--- src/rtl/uart_tx_arbiter.sv ---
// Round-robin arbiter that shares one UART transmitter among NREQ byte sources.
// It locks the grant across a packet, tracks the busy handshake and owns the baud select.
//
// state     | meaning
// IDLE      | arbitrate; baud select follows baud_cfg
// LOAD      | one-cycle tx_wr strobe, timeout counter cleared
// WAIT_BUSY | wait for tx_busy to rise, bounded by BUSY_TIMEOUT
// WAIT_DONE | wait for tx_busy to fall
// ACK       | ack pulse to the owner; keep or release the lock
module uart_tx_arbiter #(
    parameter int NREQ         = 4,
    parameter int BUSY_TIMEOUT = 16
) (
    input  logic              clk,
    input  logic              reset,
    input  logic [NREQ-1:0]   req,
    input  logic [8*NREQ-1:0] req_data,
    input  logic [NREQ-1:0]   req_last,
    input  logic [2:0]        baud_cfg,
    output logic [NREQ-1:0]   grant,
    output logic [NREQ-1:0]   ack,
    output logic              tx_en,
    output logic              tx_wr,
    output logic [7:0]        tx_data,
    input  logic              tx_busy,
    output logic [2:0]        tx_baud_select,
    output logic              err_timeout
);
    localparam int PW = (NREQ > 1) ? $clog2(NREQ) : 1;

    typedef enum logic [2:0] {
        S_IDLE, S_LOAD, S_WAIT_BUSY, S_WAIT_DONE, S_ACK
    } state_t;

    state_t          state, state_next;
    logic [PW-1:0]   ptr, winner, winner_inc, pick;
    logic [NREQ-1:0] pick_oh, winner_oh;
    logic            pick_vld, locked, last_q, timeout_hit;
    logic [7:0]      cnt;

    function automatic logic [PW-1:0] wrap_add(input logic [PW-1:0] base, input int offs);
        int s;
        s = int'(base) + offs;
        if (s >= NREQ) s = s - NREQ;
        return PW'(s);
    endfunction

    // Walk from the farthest offset back to ptr so the nearest request is written last.
    always_comb begin
        pick     = winner;
        pick_vld = 1'b0;
        if (locked) begin
            pick_vld = req[winner];
        end else begin
            for (int i = NREQ - 1; i >= 0; i--) begin
                if (req[wrap_add(ptr, i)]) begin
                    pick     = wrap_add(ptr, i);
                    pick_vld = 1'b1;
                end
            end
        end
    end

    assign pick_oh     = {{(NREQ-1){1'b0}}, 1'b1} << pick;
    assign winner_oh   = {{(NREQ-1){1'b0}}, 1'b1} << winner;
    assign winner_inc  = (winner == PW'(NREQ - 1)) ? '0 : winner + 1'b1;
    assign timeout_hit = (state == S_WAIT_BUSY) && !tx_busy && (cnt == 8'(BUSY_TIMEOUT - 1));

    always_ff @(posedge clk) begin
        if (reset) state <= S_IDLE;
        else       state <= state_next;
    end

    always_comb begin
        state_next = state;
        case (state)
            S_IDLE:      if (pick_vld) state_next = S_LOAD;
            S_LOAD:      state_next = S_WAIT_BUSY;
            S_WAIT_BUSY: begin
                if (tx_busy)          state_next = S_WAIT_DONE;
                else if (timeout_hit) state_next = S_IDLE;
            end
            S_WAIT_DONE: if (!tx_busy) state_next = S_ACK;
            S_ACK:       state_next = S_IDLE;
            default:     state_next = S_IDLE;
        endcase
    end

    always_comb begin
        tx_wr = (state == S_LOAD);
        tx_en = (state == S_LOAD) || (state == S_WAIT_BUSY) || (state == S_WAIT_DONE);
        ack   = (state == S_ACK) ? winner_oh : '0;
    end

    always_ff @(posedge clk) begin
        if (reset) begin
            ptr            <= '0;
            winner         <= '0;
            locked         <= 1'b0;
            last_q         <= 1'b0;
            grant          <= '0;
            cnt            <= '0;
            tx_data        <= 8'hFF;
            tx_baud_select <= 3'b111;
            err_timeout    <= 1'b0;
        end else begin
            case (state)
                S_IDLE: begin
                    tx_baud_select <= baud_cfg;
                    if (pick_vld) begin
                        winner  <= pick;
                        grant   <= pick_oh;
                        tx_data <= req_data[8*pick +: 8];
                        last_q  <= req_last[pick];
                    end
                end
                S_LOAD: cnt <= '0;
                S_WAIT_BUSY: begin
                    if (timeout_hit) begin
                        err_timeout <= 1'b1;
                        locked      <= 1'b0;
                        grant       <= '0;
                        ptr         <= winner_inc;
                    end else if (!tx_busy) begin
                        cnt <= cnt + 8'd1;
                    end
                end
                S_ACK: begin
                    if (last_q) begin
                        locked <= 1'b0;
                        grant  <= '0;
                        ptr    <= winner_inc;
                    end else begin
                        locked <= 1'b1;
                    end
                end
                default: ;
            endcase
        end
    end
endmodule

--- config.mk ---
export PLATFORM = asap7
export DESIGN_NAME = uart_tx_arbiter
export DESIGN_NICKNAME = d
export VERILOG_FILES = /design/src/rtl/uart_tx_arbiter.sv
export SDC_FILE = /design/constraint.sdc
export NUM_CORES = 1
export LEC_CHECK = 0
export ABC_CLOCK_PERIOD_IN_PS = 218
export BUFFER_PORTS_ARGS = -buffer_cell BUFx2_ASAP7_75t_R
export CORE_MARGIN = 1
export CORE_UTILIZATION = 49
export CORNER = BC
export DETAILED_ROUTE_END_ITERATION = 7
export PLACE_DENSITY = 0.79
export SYNTH_ARGS = -nofsm -noshare
export SYNTH_HDL_FRONTEND = slang
export SYNTH_SLANG_ARGS = --single-unit
--- constraint.sdc ---
# times in ps, capacitances in fF
create_clock -name clk -period 218 [get_ports clk]
set_input_delay 10.9 -clock clk [delete_from_list [all_inputs] [get_ports clk]]
set_output_delay 10.9 -clock clk [all_outputs]
set_load 1 [all_outputs]
--- asap7_excerpts/config.mk ---
# Excerpt of asap7/config.mk
# The design's config.mk overrides what is set with ?=.
export DONT_USE_CELLS          = *x1p*_ASAP7* *xp*_ASAP7*
export DONT_USE_CELLS          += SDF* ICG*
export PLACE_DENSITY ?= 0.60
export MIN_ROUTING_LAYER       ?= M2
export MIN_CLK_ROUTING_LAYER   ?= M4
export MAX_ROUTING_LAYER       ?= M7
--- asap7_excerpts/tech.lef ---
# Excerpt of asap7/lef/asap7_tech_1x_201209.lef
LAYER M1
  TYPE ROUTING ;
  DIRECTION VERTICAL ;
  PITCH 0.036 ;
  WIDTH 0.018 ;
END M1
LAYER M2
  TYPE ROUTING ;
  DIRECTION HORIZONTAL ;
  WIDTH 0.018 ;
  PITCH 0.045 0.036 ;
END M2
LAYER M3
  TYPE ROUTING ;
  DIRECTION VERTICAL ;
  PITCH 0.036 ;
  WIDTH 0.018 ;
END M3
LAYER M4
  TYPE ROUTING ;
  DIRECTION HORIZONTAL ;
  PITCH 0.048 ;
  WIDTH 0.024 ;
END M4
LAYER M5
  TYPE ROUTING ;
  DIRECTION VERTICAL ;
  PITCH 0.048 ;
  WIDTH 0.024 ;
END M5
LAYER M6
  TYPE ROUTING ;
  DIRECTION HORIZONTAL ;
  PITCH 0.064 ;
  WIDTH 0.032 ;
END M6
LAYER M7
  TYPE ROUTING ;
  DIRECTION VERTICAL ;
  PITCH 0.064 ;
  WIDTH 0.032 ;
  TYPE ROUTING ;
  DIRECTION VERTICAL ;
END M7
# Excerpt of asap7/lef/asap7sc7p5t_28_R_1x_220121a.lef
SITE asap7sc7p5t
  CLASS CORE ;
  SIZE 0.054 BY 0.270 ;
END asap7sc7p5t
--- asap7_excerpts/setRC.tcl ---
# Excerpt of asap7/setRC.tcl
# kohm/um and fF/um, for estimates until the routed wires are extracted.
set_layer_rc -layer M2 -resistance 4.62311E-02 -capacitance 1.84542E-01
set_layer_rc -layer M3 -resistance 3.63251E-02 -capacitance 1.53955E-01
set_layer_rc -layer M4 -resistance 2.03083E-02 -capacitance 1.89434E-01
set_layer_rc -layer M5 -resistance 1.93005E-02 -capacitance 1.71593E-01
set_layer_rc -layer M6 -resistance 1.18619E-02 -capacitance 1.76146E-01
set_layer_rc -layer M7 -resistance 1.25311E-02 -capacitance 1.47030E-01
set_wire_rc -signal -resistance 3.23151E-02 -capacitance 1.73323E-01
set_wire_rc -clock -resistance 5.13971E-02 -capacitance 1.44549E-01
--- asap7_excerpts/cells.lib ---
/* Parts of the Liberty data used for synthesis and timing (excerpt, values as in the source).
   Cells: for some kinds of gate, the type with the most total area after synthesis of run 1. It
   also covers part of the worst setup path after synthesis of run 1. Some of that path's arcs have
   their delay table, in full. Of an arc's conditions, only those that set its delay on the path are
   kept. All files have the units and conditions of the first. Other cells, attributes and tables
   are omitted. */
/* asap7/lib/NLDM/asap7sc7p5t_AO_RVT_FF_nldm_211120.lib.gz */
library (asap7sc7p5t_AO_RVT_FF_nldm_211120) {
  delay_model : table_lookup;
  capacitive_load_unit (1,ff);
  leakage_power_unit : "1pW";
  time_unit : "1ps";
  voltage_unit : "1V";
  nom_temperature : 0;
  nom_voltage : 0.77;
  operating_conditions (PVT_0P77V_0C) {
    process : 1;
    temperature : 0;
    voltage : 0.77;
  }
  cell (AO21x1_ASAP7_75t_R) {
    area : 0.08748;
    leakage_power () {
      value : 82.0151;
    }
    pin (Y) {
      direction : output;
      function : "(A1 * A2) + (B)";
    }
    pin (A1) {
      direction : input;
      capacitance : 0.620008;
    }
    pin (A2) {
      direction : input;
      capacitance : 0.634173;
    }
    pin (B) {
      direction : input;
      capacitance : 0.634463;
    }
  }
}
/* asap7/lib/NLDM/asap7sc7p5t_INVBUF_RVT_FF_nldm_220122.lib.gz */
library (asap7sc7p5t_INVBUF_RVT_FF_nldm_211120) {
  cell (INVx1_ASAP7_75t_R) {
    area : 0.04374;
    leakage_power () {
      value : 32.6162;
    }
    pin (Y) {
      direction : output;
      function : "!A";
    }
    pin (A) {
      direction : input;
      capacitance : 0.683716;
    }
  }
}
/* asap7/lib/NLDM/asap7sc7p5t_SIMPLE_RVT_FF_nldm_211120.lib.gz */
library (asap7sc7p5t_SIMPLE_RVT_FF_nldm_250407) {
  lu_table_template (delay_template_7x7) {
    variable_1 : input_net_transition;
    variable_2 : total_output_net_capacitance;
  }
  cell (AND2x2_ASAP7_75t_R) {
    area : 0.08748;
    cell_leakage_power : 91.3895;
    leakage_power () {
      value : 91.3895;
    }
    pin (Y) {
      direction : output;
      function : "(A * B)";
    }
    pin (A) {
      direction : input;
      capacitance : 0.565527;
    }
    pin (B) {
      direction : input;
      capacitance : 0.577011;
    }
  }
  cell (OR3x1_ASAP7_75t_R) {
    area : 0.08748;
    cell_leakage_power : 72.8067;
    leakage_power () {
      value : 72.8067;
    }
    pin (Y) {
      direction : output;
      function : "(A) + (B) + (C)";
    }
    pin (A) {
      direction : input;
      capacitance : 0.653695;
    }
    pin (B) {
      direction : input;
      capacitance : 0.613187;
    }
    pin (C) {
      direction : input;
      capacitance : 0.646268;
    }
  }
  cell (OR4x1_ASAP7_75t_R) {
    area : 0.10206;
    pin (Y) {
      direction : output;
      function : "(A) + (B) + (C) + (D)";
      timing () {
        related_pin : "C";
        timing_sense : positive_unate;
        timing_type : combinational;
        cell_fall (delay_template_7x7) {
          index_1 ("5, 10, 20, 40, 80, 160, 320");
          index_2 ("0.72, 1.44, 2.88, 5.76, 11.52, 23.04, 46.08");
          values ( \
            "25.011, 27.8934, 32.5978, 40.5182, 54.6336, 81.568, 134.871", \
            "25.9044, 28.7735, 33.4832, 41.4054, 55.5268, 82.4623, 135.765", \
            "27.6714, 30.5369, 35.2469, 43.1719, 57.2928, 84.2386, 137.544", \
            "30.6466, 33.6204, 38.3894, 46.3987, 60.5524, 87.5018, 140.802", \
            "35.292, 38.3431, 43.2666, 51.441, 65.8672, 92.9728, 146.29", \
            "43.4682, 46.7068, 51.8352, 60.2463, 74.8031, 102.075, 155.58", \
            "58.0273, 61.5575, 67.1063, 75.9418, 90.8791, 118.162, 171.656" \
          );
        }
      }
    }
    pin (A) {
      direction : input;
      capacitance : 0.65693;
    }
    pin (B) {
      direction : input;
      capacitance : 0.613645;
    }
    pin (C) {
      direction : input;
      capacitance : 0.612334;
    }
    pin (D) {
      direction : input;
      capacitance : 0.630443;
    }
  }
  cell (XOR2x1_ASAP7_75t_R) {
    area : 0.17496;
    pin (Y) {
      direction : output;
      function : "(A * !B) + (!A * B)";
      timing () {
        related_pin : "B";
        timing_sense : positive_unate;
        timing_type : combinational;
        when : "!A";
        cell_rise (delay_template_7x7) {
          index_1 ("5, 10, 20, 40, 80, 160, 320");
          index_2 ("0.72, 1.44, 2.88, 5.76, 11.52, 23.04, 46.08");
          values ( \
            "13.5361, 15.4472, 19.0917, 26.2504, 40.6037, 69.5612, 127.712", \
            "14.7802, 16.7074, 20.405, 27.6365, 42.0622, 71.0351, 129.199", \
            "16.7028, 18.7044, 22.4823, 29.8136, 44.35, 73.3321, 131.508", \
            "19.6192, 21.6052, 25.3571, 32.6195, 47.2167, 76.296, 134.495", \
            "23.1533, 25.1838, 28.9922, 36.3612, 50.9229, 79.979, 138.151", \
            "27.1938, 29.3605, 33.2226, 40.5655, 55.1547, 84.2642, 142.304", \
            "30.8121, 33.2252, 37.2909, 44.6582, 59.1192, 88.2211, 146.419" \
          );
        }
      }
    }
    pin (A) {
      direction : input;
      capacitance : 1.70045;
    }
    pin (B) {
      direction : input;
      capacitance : 1.69692;
    }
  }
}
/* asap7/lib/NLDM/asap7sc7p5t_SEQ_RVT_FF_nldm_220123.lib */
library (asap7sc7p5t_SEQ_RVT_FF_nldm_220123) {
  cell (DFFHQNx1_ASAP7_75t_R) {
    area : 0.2916;
    leakage_power () {
      value : 150.698;
    }
    pin (QN) {
      direction : output;
      function : "IQN";
    }
    pin (CLK) {
      direction : input;
      capacitance : 0.52201;
    }
    pin (D) {
      direction : input;
      capacitance : 0.62135;
    }
    ff (IQN,IQNN) {
      clocked_on : "CLK";
      next_state : "!D";
    }
  }
}
## Cells and area after synthesis of run 1, for the excerpt's cell types

Cells by type:

| cell | count | area (sq um) |
|---|---|---|
| DFFHQNx1 | 33 | 9.623 |
| AND2x2 | 42 | 3.674 |
| OR3x1 | 27 | 2.362 |
| AO21x1 | 25 | 2.187 |
| INVx1 | 32 | 1.400 |
| XOR2x1 | 2 | 0.350 |
| OR4x1 | 1 | 0.102 |
| other types (25) | 112 | 12.758 |
| total | 274 | 32.455 |

## Worst setup path after synthesis of run 1, arc by arc

OpenSTA, ideal clock, no wires.

| launch | value |
|---|---|
| path type | flip-flop to flip-flop |
| clock arrival at the launching flip-flop | 0.0 ps |

Arc by arc:

| cell | timing arc | edge in and out | input transition (ps) | fanout | load (fF) | cell delay (ps) | arrival at the output (ps) |
|---|---|---|---|---|---|---|---|
| DFFHQNx1 | CLK to QN | rise to fall | 0.0 | 3 | 3.52 | 42.0 | 42.0 |
| OR4x1 | C to Y | fall to fall | 27.8 | 1 | 1.33 | 31.3 | 73.3 |
| BUFx6f | A to Y | fall to fall | 13.4 | 8 | 6.21 | 16.2 | 89.6 |
| OR3x2 | A to Y | fall to fall | 8.8 | 4 | 3.38 | 27.4 | 117.0 |
| AOI21x1 | A2 to Y | fall to rise | 15.2 | 8 | 5.78 | 23.0 | 140.0 |
| OR5x1 | E to Y | rise to rise | 38.7 | 2 | 2.34 | 28.6 | 168.5 |
| XOR2x1 | B to Y | rise to rise | 17.7 | 1 | 1.09 | 17.3 | 185.8 |
| AND2x4 | B to Y | rise to rise | 15.2 | 1 | 0.62 | 14.9 | 200.7 |

| end of the path | value |
|---|---|
| arrival | 200.7 ps |
| required time | 203.1 ps |
| slack | 2.4 ps |

==> metrics.md, run 1 <==
| Metric | Value |
|---|---|
| CTS tree | built |
| Final min period | 204 ps |
| Cell-by-cell trace of the critical path | BUFx3, INVx1, AND2x2, INVx1, OR3x1, INVx1, BUFx2 |
| Worst Max-Slew Pin Slew | 65.1 ps |
| Crit-path most repeated cell | INVx1 |
| Clk sinks | 33 |
| M4 WL | 63 µm |
| RSZ-0062 raised after global routing | false |
| Worst path required time | 207 ps |
| Via density | 6.36 |
| Total GRT Usage | 8.03% |
| CTS buffer count | 5 |
| Post-synth top area share | 29.6% |
| Hold Fails Final Rpt | 0 |
| Period utilization | 93.7% |
| Worst vdd ir | 0.00450 V |
| Port Buffers | 67 |
| Storage element area | 9.62 µm² |
| Seq/Total Area, Yosys | 29.6% |
| HPWL Detailed | 527 µm |
| CTS root buf | BUFx2 |
| Slowest CP cell | DFFHQNx1 |
| Pin count of the biggest net entering global routing | 20 |
| Mapped Cells | 274 |
| Via count | 2590 |
| Area of the multi-input gates | 20.0 µm² |
| Gp weighted congestion | 0.528 |
| Yosys cell types | 32 |
| Hold Worst Slack | 1.43 ps |
| Status | completed |
| Row cnt | 29 |
| Post-route ant nets | 0 |
| Syn_area_per_cell | 0.118 µm² |
| First-pass GRT wire length | 1.06 mm |
| FMAX | 4890 MHz |
| CTS clk-pin slew, worst paths | 24 ps |
| Pwr/cell area | 17700 nW/µm² |
| Min-delay worst type | input port to flop |
| Synth-to-Final Area Change | 22.6% |
| GRT overflow | 0 |
| DIE HEIGHT | 10.1 µm |
| Maxcap violations | 0 |
| Drt pass-1 iters | 3 |
| Largest delay contributor family on the critical path | buffers and inverters |
| M3 wire length | 282 µm |
| N_diodes | 0 |
| Post-Route WL | 655 µm |
| Synthesized flop and latch total | 33 |
| Vias in the first global route | 2550 |
| Htree depth | 2 |
| Highest routed metal layer | M5 |
| Crit path buf inv count | 5 |
| Ys flop type | DFFHQNx1 |
| Crit path DAT | 193 ps |
| Sum Neg Setup Slack | 0 ps |
| IO Pins | 68 |
| Synth cell count leaders | AND2x2 (42), DFFHQNx1 (33), INVx1 (32), OR3x1 (27), AO21x1 (25) |
| Skew-Pair Late Insertion Delay | 38 ps |
| Mapped cell area | 32.5 µm² |
| Reg-to-reg setup timing slack | 15 ps |
| DR iter-0 viols | 25 |
| Cts repair resizes | 0 |
| Synth top area cells | DFFHQNx1 (30%), AND2x2 (11%), OR3x1 (7.3%) |
| Cell leakage power | 26.3 nW |
| Filler cells | 376 |
| Initial Util | 51.2% |
| DRC | 0 |
| Layout Cell Area excl Fill | 39.8 µm² |
| Yosys warnings | 1 |
| Type of origin of the critical path | flop |
| CTS Buffer Depth | 2 |
| WL M2 | 246 µm |
| CP Max Fanout | 6 |
| Asr flop ratio synth | 0% |
| Yosys top cell by area | DFFHQNx1 |
| Avg WL per Cell | 1.61 µm |
| Max incr delay on CP | 44 ps |
| CORE AREA | 63.4 µm² |
| Synthesized net count | 320 |
| Final setup violation count | 0 |
| Cell Area, Placed | 39.0 µm² |
| Max_slew headroom | 79.6% |
| Die X | 10.1 µm |
| Die Area | 103 µm² |
| Most numerous cell in the Yosys netlist | AND2x2 |
| Critical path type | flop to primary output |
| Clock Skew | 3.20 ps |
| # nets final | 394 |
| Total power after layout | 0.705 mW |
| Share of layout cells above drive strength 1 | 51.6% |
| Setup crit end kind | primary output |
| Final Max Tran Viols | 0 |
metal layers:
metal	vias up	global-route usage [%]
M2	1326	17.1
M6	0	0
M1	1068	-
M4	51	2.55
M7	-	0
M5	0	4.52
M3	145	15.2
layout make-up:
class / instances / share of cell area [%]
clock buffers: 7 / 1.39
clock inverters: 1 / 0.183
inverters: 32 / 3.52
multi-input cells: 192 / 50.4
flip-flops and latches: 33 / 24.2
well taps: 58 / 4.25
repair buffers: 84 / 16.1
stage by stage:
| step | setup WS (ps) | std cells | util, % |
|---|---|---|---|
| after floorplan | 2.38 | 274 | - |
| after global placement | 16.7 | 397 | 61.5 |
| after detailed placement | 14.2 | 397 | 61.5 |
| after CTS | 13.8 | 407 | 62.7 |
| after global routing | 4.88 | 407 | 62.7 |
| final | 13.7 | 407 | 62.7 |
worst paths after layout:
check | start | end | cells after the start
setup / recovery | state[2] | ack[3] | 7
hold / removal | baud_cfg[0] | tx_baud_select[0] | 3
setup reg to reg | ptr[1] | grant[3] | 7
hold reg to reg | grant[2] | grant[2] | 2
power by group:
group	switching (mW)	total [mW]	leakage, nW	internal (mW)
clock	0.0820	0.132	0.397	0.0502
sequential	0.0148	0.284	5.11	0.270
combinational	0.138	0.288	20.8	0.150
total	0.235	0.705	26.3	0.470
state kept, by name, summed over array words and instances, names as in the netlist:
signal and flops:
tx_baud_select 3, tx_data 8, grant 4, locked 1
winner 2, err_timeout 1, last_q 1, ptr 2
state 3, cnt 8
timing repair:
action	in CTS	in global routing
endpoints found under the hold margin	5	0
hold buffers	2	0
setup buffers	0	0
cell families after synthesis:
| logic type | count (synthesis) | synth area share (%) |
|---|---|---|
| flops | 33 | 29.6 |
| simple gates | 119 | 33.2 |
| xor+xnor | 3 | 1.57 |
| compound gates | 70 | 26.9 |
| buf+inv | 49 | 8.63 |
worst min-delay path, cell delays in order:
cell,delay [ps]
BUFx2,10
OR3x1,17
AO21x1,15
placed cells by master (no fill, tap or decap), types with 2 or more instances in the layout:
| cell | count |
|---|---|
| OA211x2 | 9 |
| AO21x1 | 25 |
| OR2x2 | 7 |
| NOR2x1 | 4 |
| OAI21x1 | 4 |
| OR5x1 | 2 |
| BUFx2 | 75 |
| NAND2x1 | 16 |
| OR4x2 | 2 |
| AND3x1 | 11 |
| XOR2x1 | 2 |
| BUFx3 | 14 |
| OA31x2 | 3 |
| AOI21x1 | 8 |
| OR3x2 | 2 |
| DFFHQNx1 | 33 |
| OR3x1 | 27 |
| INVx1 | 32 |
| OA21x2 | 9 |
| AO31x2 | 9 |
| AND2x2 | 42 |
Power figures use the tool's default switching activity.
==> run 2, diff against run 1 <==
--- a/config.mk
+++ b/config.mk
@@ -8,10 +8,11 @@
 export ABC_CLOCK_PERIOD_IN_PS = 218
 export BUFFER_PORTS_ARGS = -buffer_cell BUFx2_ASAP7_75t_R
 export CORE_MARGIN = 1
-export CORE_UTILIZATION = 49
+export CORE_UTILIZATION = 50
 export CORNER = BC
+export CTS_BUF_LIST = BUFx8_ASAP7_75t_R
 export DETAILED_ROUTE_END_ITERATION = 7
-export PLACE_DENSITY = 0.79
+export PLACE_DENSITY = 0.8
 export SYNTH_ARGS = -nofsm -noshare
 export SYNTH_HDL_FRONTEND = slang
 export SYNTH_SLANG_ARGS = --single-unit
==> metrics.md, run 2 (synthesis results as in run 1) <==
| Metric | Value |
|---|---|
| Storage element area | 9.62 µm² |
| Critical path type | flop to flop |
| M3 wire length | 305 µm |
| DR iter-0 viols | 33 |
| Pwr/cell area | 19100 nW/µm² |
| Avg WL per Cell | 1.61 µm |
| CTS root buf | BUFx8 |
| DRC | 0 |
| Crit path DAT | 224 ps |
| Clock Skew | 1.75 ps |
| CP Max Fanout | 6 |
| Most common cell after layout, fill and taps aside | BUFx2 |
| Setup crit end kind | flop |
| DIE HEIGHT | 10.1 µm |
| GRT overflow | 0 |
| Final Max Tran Viols | 0 |
| IO Pins | 68 |
| Final setup violation count | 0 |
| Min-delay worst type | input port to flop |
| Pin count of the biggest net entering global routing | 20 |
| WL M2 | 237 µm |
| Setup WS pre-CTS | 17.1 ps |
| Type of origin of the critical path | flop |
| Final WS setup | 17.5 ps |
| Drt pass-1 iters | 4 |
| CTS buffer count | 5 |
| Cell leakage power | 26.7 nW |
| Most frequent cells in the layout | BUFx2 (68), AND2x2 (42), INVx1 (33), DFFHQNx1 (33), OR3x1 (27) |
| Filler cells | 348 |
| N_diodes | 0 |
| Worst Max-Slew Pin Slew | 63.0 ps |
| RSZ-0062 raised after global routing | false |
| Die Area | 101 µm² |
| Htree depth | 2 |
| CTS Buffer Depth | 2 |
| # nets final | 393 |
| Status | completed |
| Via count | 2535 |
| HPWL Detailed | 532 µm |
| CORE AREA | 62.6 µm² |
| Post-Route WL | 652 µm |
| Highest routed metal layer | M5 |
| Port Buffers | 67 |
| Post-route ant nets | 0 |
| Sum Neg Setup Slack | 0 ps |
| First-pass GRT wire length | 1.04 mm |
| CTS tree | built |
| Gp weighted congestion | 0.529 |
| Total GRT Usage | 7.96% |
| M4 WL | 60 µm |
| Largest regs | cnt (8), tx_data (8), grant (4) |
| Row cnt | 29 |
| Worst vdd ir | 0.00633 V |
| CTS clk-pin slew, worst paths | 11 ps |
| Final min period | 201 ps |
| Max_slew headroom | 80.3% |
| Skew-Pair Late Insertion Delay | 35 ps |
| Share of layout cells above drive strength 1 | 51.1% |
| Initial Util | 51.9% |
| Area of the multi-input gates | 20.0 µm² |
| Hold Fails Final Rpt | 0 |
| Period utilization | 92.0% |
| Die X | 10.1 µm |
| Via density | 6.24 |
| Synth-to-Final Area Change | 23.6% |
| Worst path required time | 241 ps |
| Clk sinks | 33 |
| Vias in the first global route | 2450 |
| Maxcap violations | 0 |
| FMAX | 4990 MHz |
-- run 2: changes by cell type in the layout (fill, tap and decap cells not counted), sizes merged --
cell  change
BUF       -3
INV       +2
-- run 2: cell type report --
| cell class | count | area share (%) |
|---|---|---|
| Multi-Input combinational cell | 192 | 49.9 |
| Sequential cell | 33 | 24.0 |
| Timing Repair Buffer | 83 | 15.8 |
| Tap cell | 58 | 4.22 |
| Inverter | 32 | 3.49 |
| Clock buffer | 5 | 2.18 |
| Clock inverter | 3 | 0.400 |
-- run 2: stage by stage --
| stage | cell area [µm²] | util, % | instances | total power, mW | hold slack (ps) |
|---|---|---|---|---|---|
| after floorplan | 32.5 | - | 274 | 0.516 | 18.9 |
| after global placement | 39.0 | 62.3 | 397 | 0.582 | 34.0 |
| after detailed placement | 39.0 | 62.3 | 397 | 0.585 | 34.2 |
| final | 40.1 | 64.1 | 406 | 0.768 | 4.82 |
| after CTS | 40.1 | 64.1 | 406 | 0.771 | 5.77 |
| after global routing | 40.1 | 64.1 | 406 | 0.789 | 7.00 |
-- run 2: timing repair --
| item | in CTS | in global routing |
|---|---|---|
| resized for setup | 0 | 0 |
| hold buffers | 1 | 0 |
| endpoints found under the setup margin | 0 | 0 |
| setup buffers | 0 | 0 |
| hold endpoints to repair | 1 | 0 |
-- run 2: path summary, 6_finish.rpt --
path                                from  slack [ps]  endpoint  cells past startpoint
worst min register to register  grant[2]          47  grant[2]                      2
worst max-delay path              ptr[1]          17  grant[3]                      7
worst min-delay path               reset           5    locked                      2
worst max register to register    ptr[1]          17  grant[3]                      7
-- run 2: metal layers --
metal | vias up | track usage, %
M7 | - | 0
M6 | 0 | 0
M5 | 0 | 3.55
M4 | 47 | 2.47
M3 | 149 | 15.4
M2 | 1273 | 17.5
M1 | 1066 | -
-- run 2: critical path: stages, from the launching register on --
cell and delay [ps]:
DFFHQNx1 52, NAND2x1 24, AO21x1 16, OA211x2 23, NOR2x1 19, BUFx3 22
OR3x1 22, AOI21x1 8
-- run 2: power by group --
group          total (mW)  switching (mW)  internal (mW)
registers           0.288          0.0154          0.272
clock network       0.189          0.0817          0.108
logic               0.291           0.138          0.152
==> run 3, diff against run 2 <==
--- a/config.mk
+++ b/config.mk
@@ -5,14 +5,15 @@
 export SDC_FILE = /design/constraint.sdc
 export NUM_CORES = 1
 export LEC_CHECK = 0
+export ABC_AREA = 1
 export ABC_CLOCK_PERIOD_IN_PS = 218
 export BUFFER_PORTS_ARGS = -buffer_cell BUFx2_ASAP7_75t_R
 export CORE_MARGIN = 1
-export CORE_UTILIZATION = 50
+export CORE_UTILIZATION = 51
 export CORNER = BC
 export CTS_BUF_LIST = BUFx8_ASAP7_75t_R
 export DETAILED_ROUTE_END_ITERATION = 7
-export PLACE_DENSITY = 0.8
+export PLACE_DENSITY = 0.79
 export SYNTH_ARGS = -nofsm -noshare
 export SYNTH_HDL_FRONTEND = slang
 export SYNTH_SLANG_ARGS = --single-unit
==> metrics.md, run 3 <==
| Metric | Value |
|---|---|
| CTS Buffer Depth | 2 |
| Seq/Total Area, Yosys | 24.3% |
| M4 WL | 73 µm |
| RSZ-0062 raised after global routing | false |
| N_diodes | 0 |
| GRT overflow | 0 |
| Htree depth | 2 |
| Yosys warnings | 1 |
| CP Max Fanout | 26 |
| Worst vdd ir | 0.00685 V |
| Port Buffers | 67 |
| Sequential power share | 31.9% |
| Max_slew headroom | 80.7% |
| Vias in the first global route | 2862 |
| Worst path required time | 245 ps |
| Post-Route WL | 718 µm |
| # nets final | 432 |
| Clk sinks | 33 |
| FMAX | 4970 MHz |
| Maxcap violations | 0 |
| Worst Max-Slew Pin Slew | 61.7 ps |
| Mapped Cells | 317 |
| Synthesized net count | 363 |
| Most frequent cells in the layout | BUFx2 (70), OAI21x1 (43), AOI21x1 (41) |
| Gp weighted congestion | 0.556 |
| DRC | 0 |
| IO Pins | 68 |
| Filler cells | 436 |
| Final setup violation count | 0 |
| Avg WL per Cell | 1.60 µm |
| P_sw | 0.487 mW |
| Via density | 6.21 |
| M3 wire length | 334 µm |
| CTS root buf | BUFx8 |
| Total GRT Usage | 8.32% |
| CTS tree | built |
| Cts repair resizes | 0 |
| Initial Util | 52.4% |
| Storage element area | 9.62 µm² |
| Most numerous cell in the Yosys netlist | OAI21x1 |
| Internal | 0.689 mW |
| Setup WS pre-CTS | 15.4 ps |
| Final min period | 201 ps |
| Synth top area cells | DFFHQNx1 (24%), OAI21x1 (13%), AOI21x1 (12%) |
| Synthesized flop and latch total | 33 |
| Drt pass-1 iters | 4 |
| CORE AREA | 75.6 µm² |
| Yosys cell types | 34 |
| Sum Neg Setup Slack | 0 ps |
| Clock Skew | 1.66 ps |
| Type of origin of the critical path | flop |
| Largest regs | cnt (8), tx_data (8), grant (4) |
| Pin count of the biggest net entering global routing | 27 |
| Yosys top cell by area | DFFHQNx1 |
| Switch share | 41.4% |
| Synth cell count leaders | OAI21x1 (43), AOI21x1 (41), INVx1 (39), DFFHQNx1 (33), NAND3x1 (24) |
| Pwr/cell area | 25800 nW/µm² |
| Final Max Tran Viols | 0 |
| Status | completed |
| Most common cell after layout, fill and taps aside | BUFx2 |
| First-pass GRT wire length | 1.23 mm |
| Die X | 10.8 µm |
| Ys flop type | DFFHQNx1 |
| Final WS setup | 16.7 ps |
| DIE HEIGHT | 10.8 µm |
| Setup crit end kind | flop |
| Clock share of power | 17.4% |
| Skew-Pair Late Insertion Delay | 36 ps |
| Critical path type | flop to flop |
| Area of the multi-input gates | 24.3 µm² |
| Row cnt | 32 |
| Die Area | 117 µm² |
| CTS buffer count | 5 |
| Part of the power in combinational logic | 50.8% |
| Syn_area_per_cell | 0.125 µm² |
| Share of layout cells above drive strength 1 | 34.5% |
| DR iter-0 viols | 30 |
| Asr flop ratio synth | 0% |
| Cell leakage power | 27.3 nW |
| HPWL Detailed | 594 µm |
| Hold Fails Final Rpt | 0 |
| Min-delay worst type | input port to flop |
| Period utilization | 92.3% |
| Mapped cell area | 39.6 µm² |
| Post-synth top area share | 24.3% |
| Via count | 2796 |
| Post-route ant nets | 0 |
| CTS clk-pin slew, worst paths | 11 ps |
| WL M2 | 279 µm |
| Crit path DAT | 229 ps |
| Synth-to-Final Area Change | 15.2% |
run 3: changes by cell type after synthesis, sizes merged, moves of 11 or more:
cell	previous run	this run
INV	32	51
NAND3	0	24
AO21	25	14
OR3	30	1
NOR2	4	23
NAND2	16	28
AOI21	8	41
OAI21	4	43
AND2	43	9
run 3: what timing repair did:
| action | in CTS | in global routing |
|---|---|---|
| endpoints found under the hold margin | 1 | 2 |
| hold buffers | 1 | 2 |
| setup buffers | 0 | 0 |
run 3: power groups by stage:
stage	Clock, mW	Sequential (mW)	Combinational (mW)
6_report	0.205	0.375	0.597
5_1_grt	0.214	0.378	0.627
4_1_cts	0.206	0.375	0.600
3_5_place_dp	0	0.381	0.598
3_3_place_gp	0	0.381	0.592
2_1_floorplan	0	0.371	0.555
run 3: layout make-up:
class | count | area share, %
flip-flops and latches | 33 | 21.1
well taps | 64 | 4.09
clock buffers | 6 | 2.30
clock inverters | 1 | 0.0958
multi-input cells | 214 | 53.2
inverters | 51 | 5.56
repair buffers | 81 | 13.7
run 3: logic make-up (layout without fill, tap and decap cells):
kind of cell	count (synthesis)	in the layout	share of synthesized area, %
flops	33	33	24.3
buf+inv	70	139	14.5
compound gates	116	116	33.1
simple gates	98	98	28.1
run 3: critical path, stage by stage, from the launching register on:
cell	delay (ps)
DFFHQNx1	60
NAND2x2	24
NAND2x1	10
AOI22x1	15
NAND2x2	11
AND2x4	31
OA21x2	25
NAND2x1	9
run 3: path summary, 6_finish.rpt:
check	start	to	slack (ps)	depth (start not counted)
worst min-delay path	req_data[27]	tx_data[3]	2	5
worst max register to register	winner[1]	tx_data[4]	17	7
worst min register to register	err_timeout	err_timeout	38	1
worst max-delay path	winner[1]	tx_data[4]	17	7
run 3: metrics by stage:
stage          instance area [µm²]  hold WS [ps]  total power [mW]  util [%]  instances
2_1_floorplan                 39.6          24.4             0.926         -        317
3_3_place_gp                  44.3          36.2             0.973      58.7        440
3_5_place_dp                  44.3          37.7             0.979      58.7        440
4_1_cts                       45.5        0.0276              1.18      60.2        448
5_1_grt                       45.7          1.89              1.22      60.4        450
6_report                      45.7          1.58              1.18      60.4        450
run 3: layer usage:
layer	GRT usage (%)	vias up	part of all wire [%]
M1	-	1178	-
M2	17.7	1457	39
M3	16.0	127	47
M4	4.17	34	10
M5	2.85	0	4.3
M6	0	0	0
M7	0	-	0
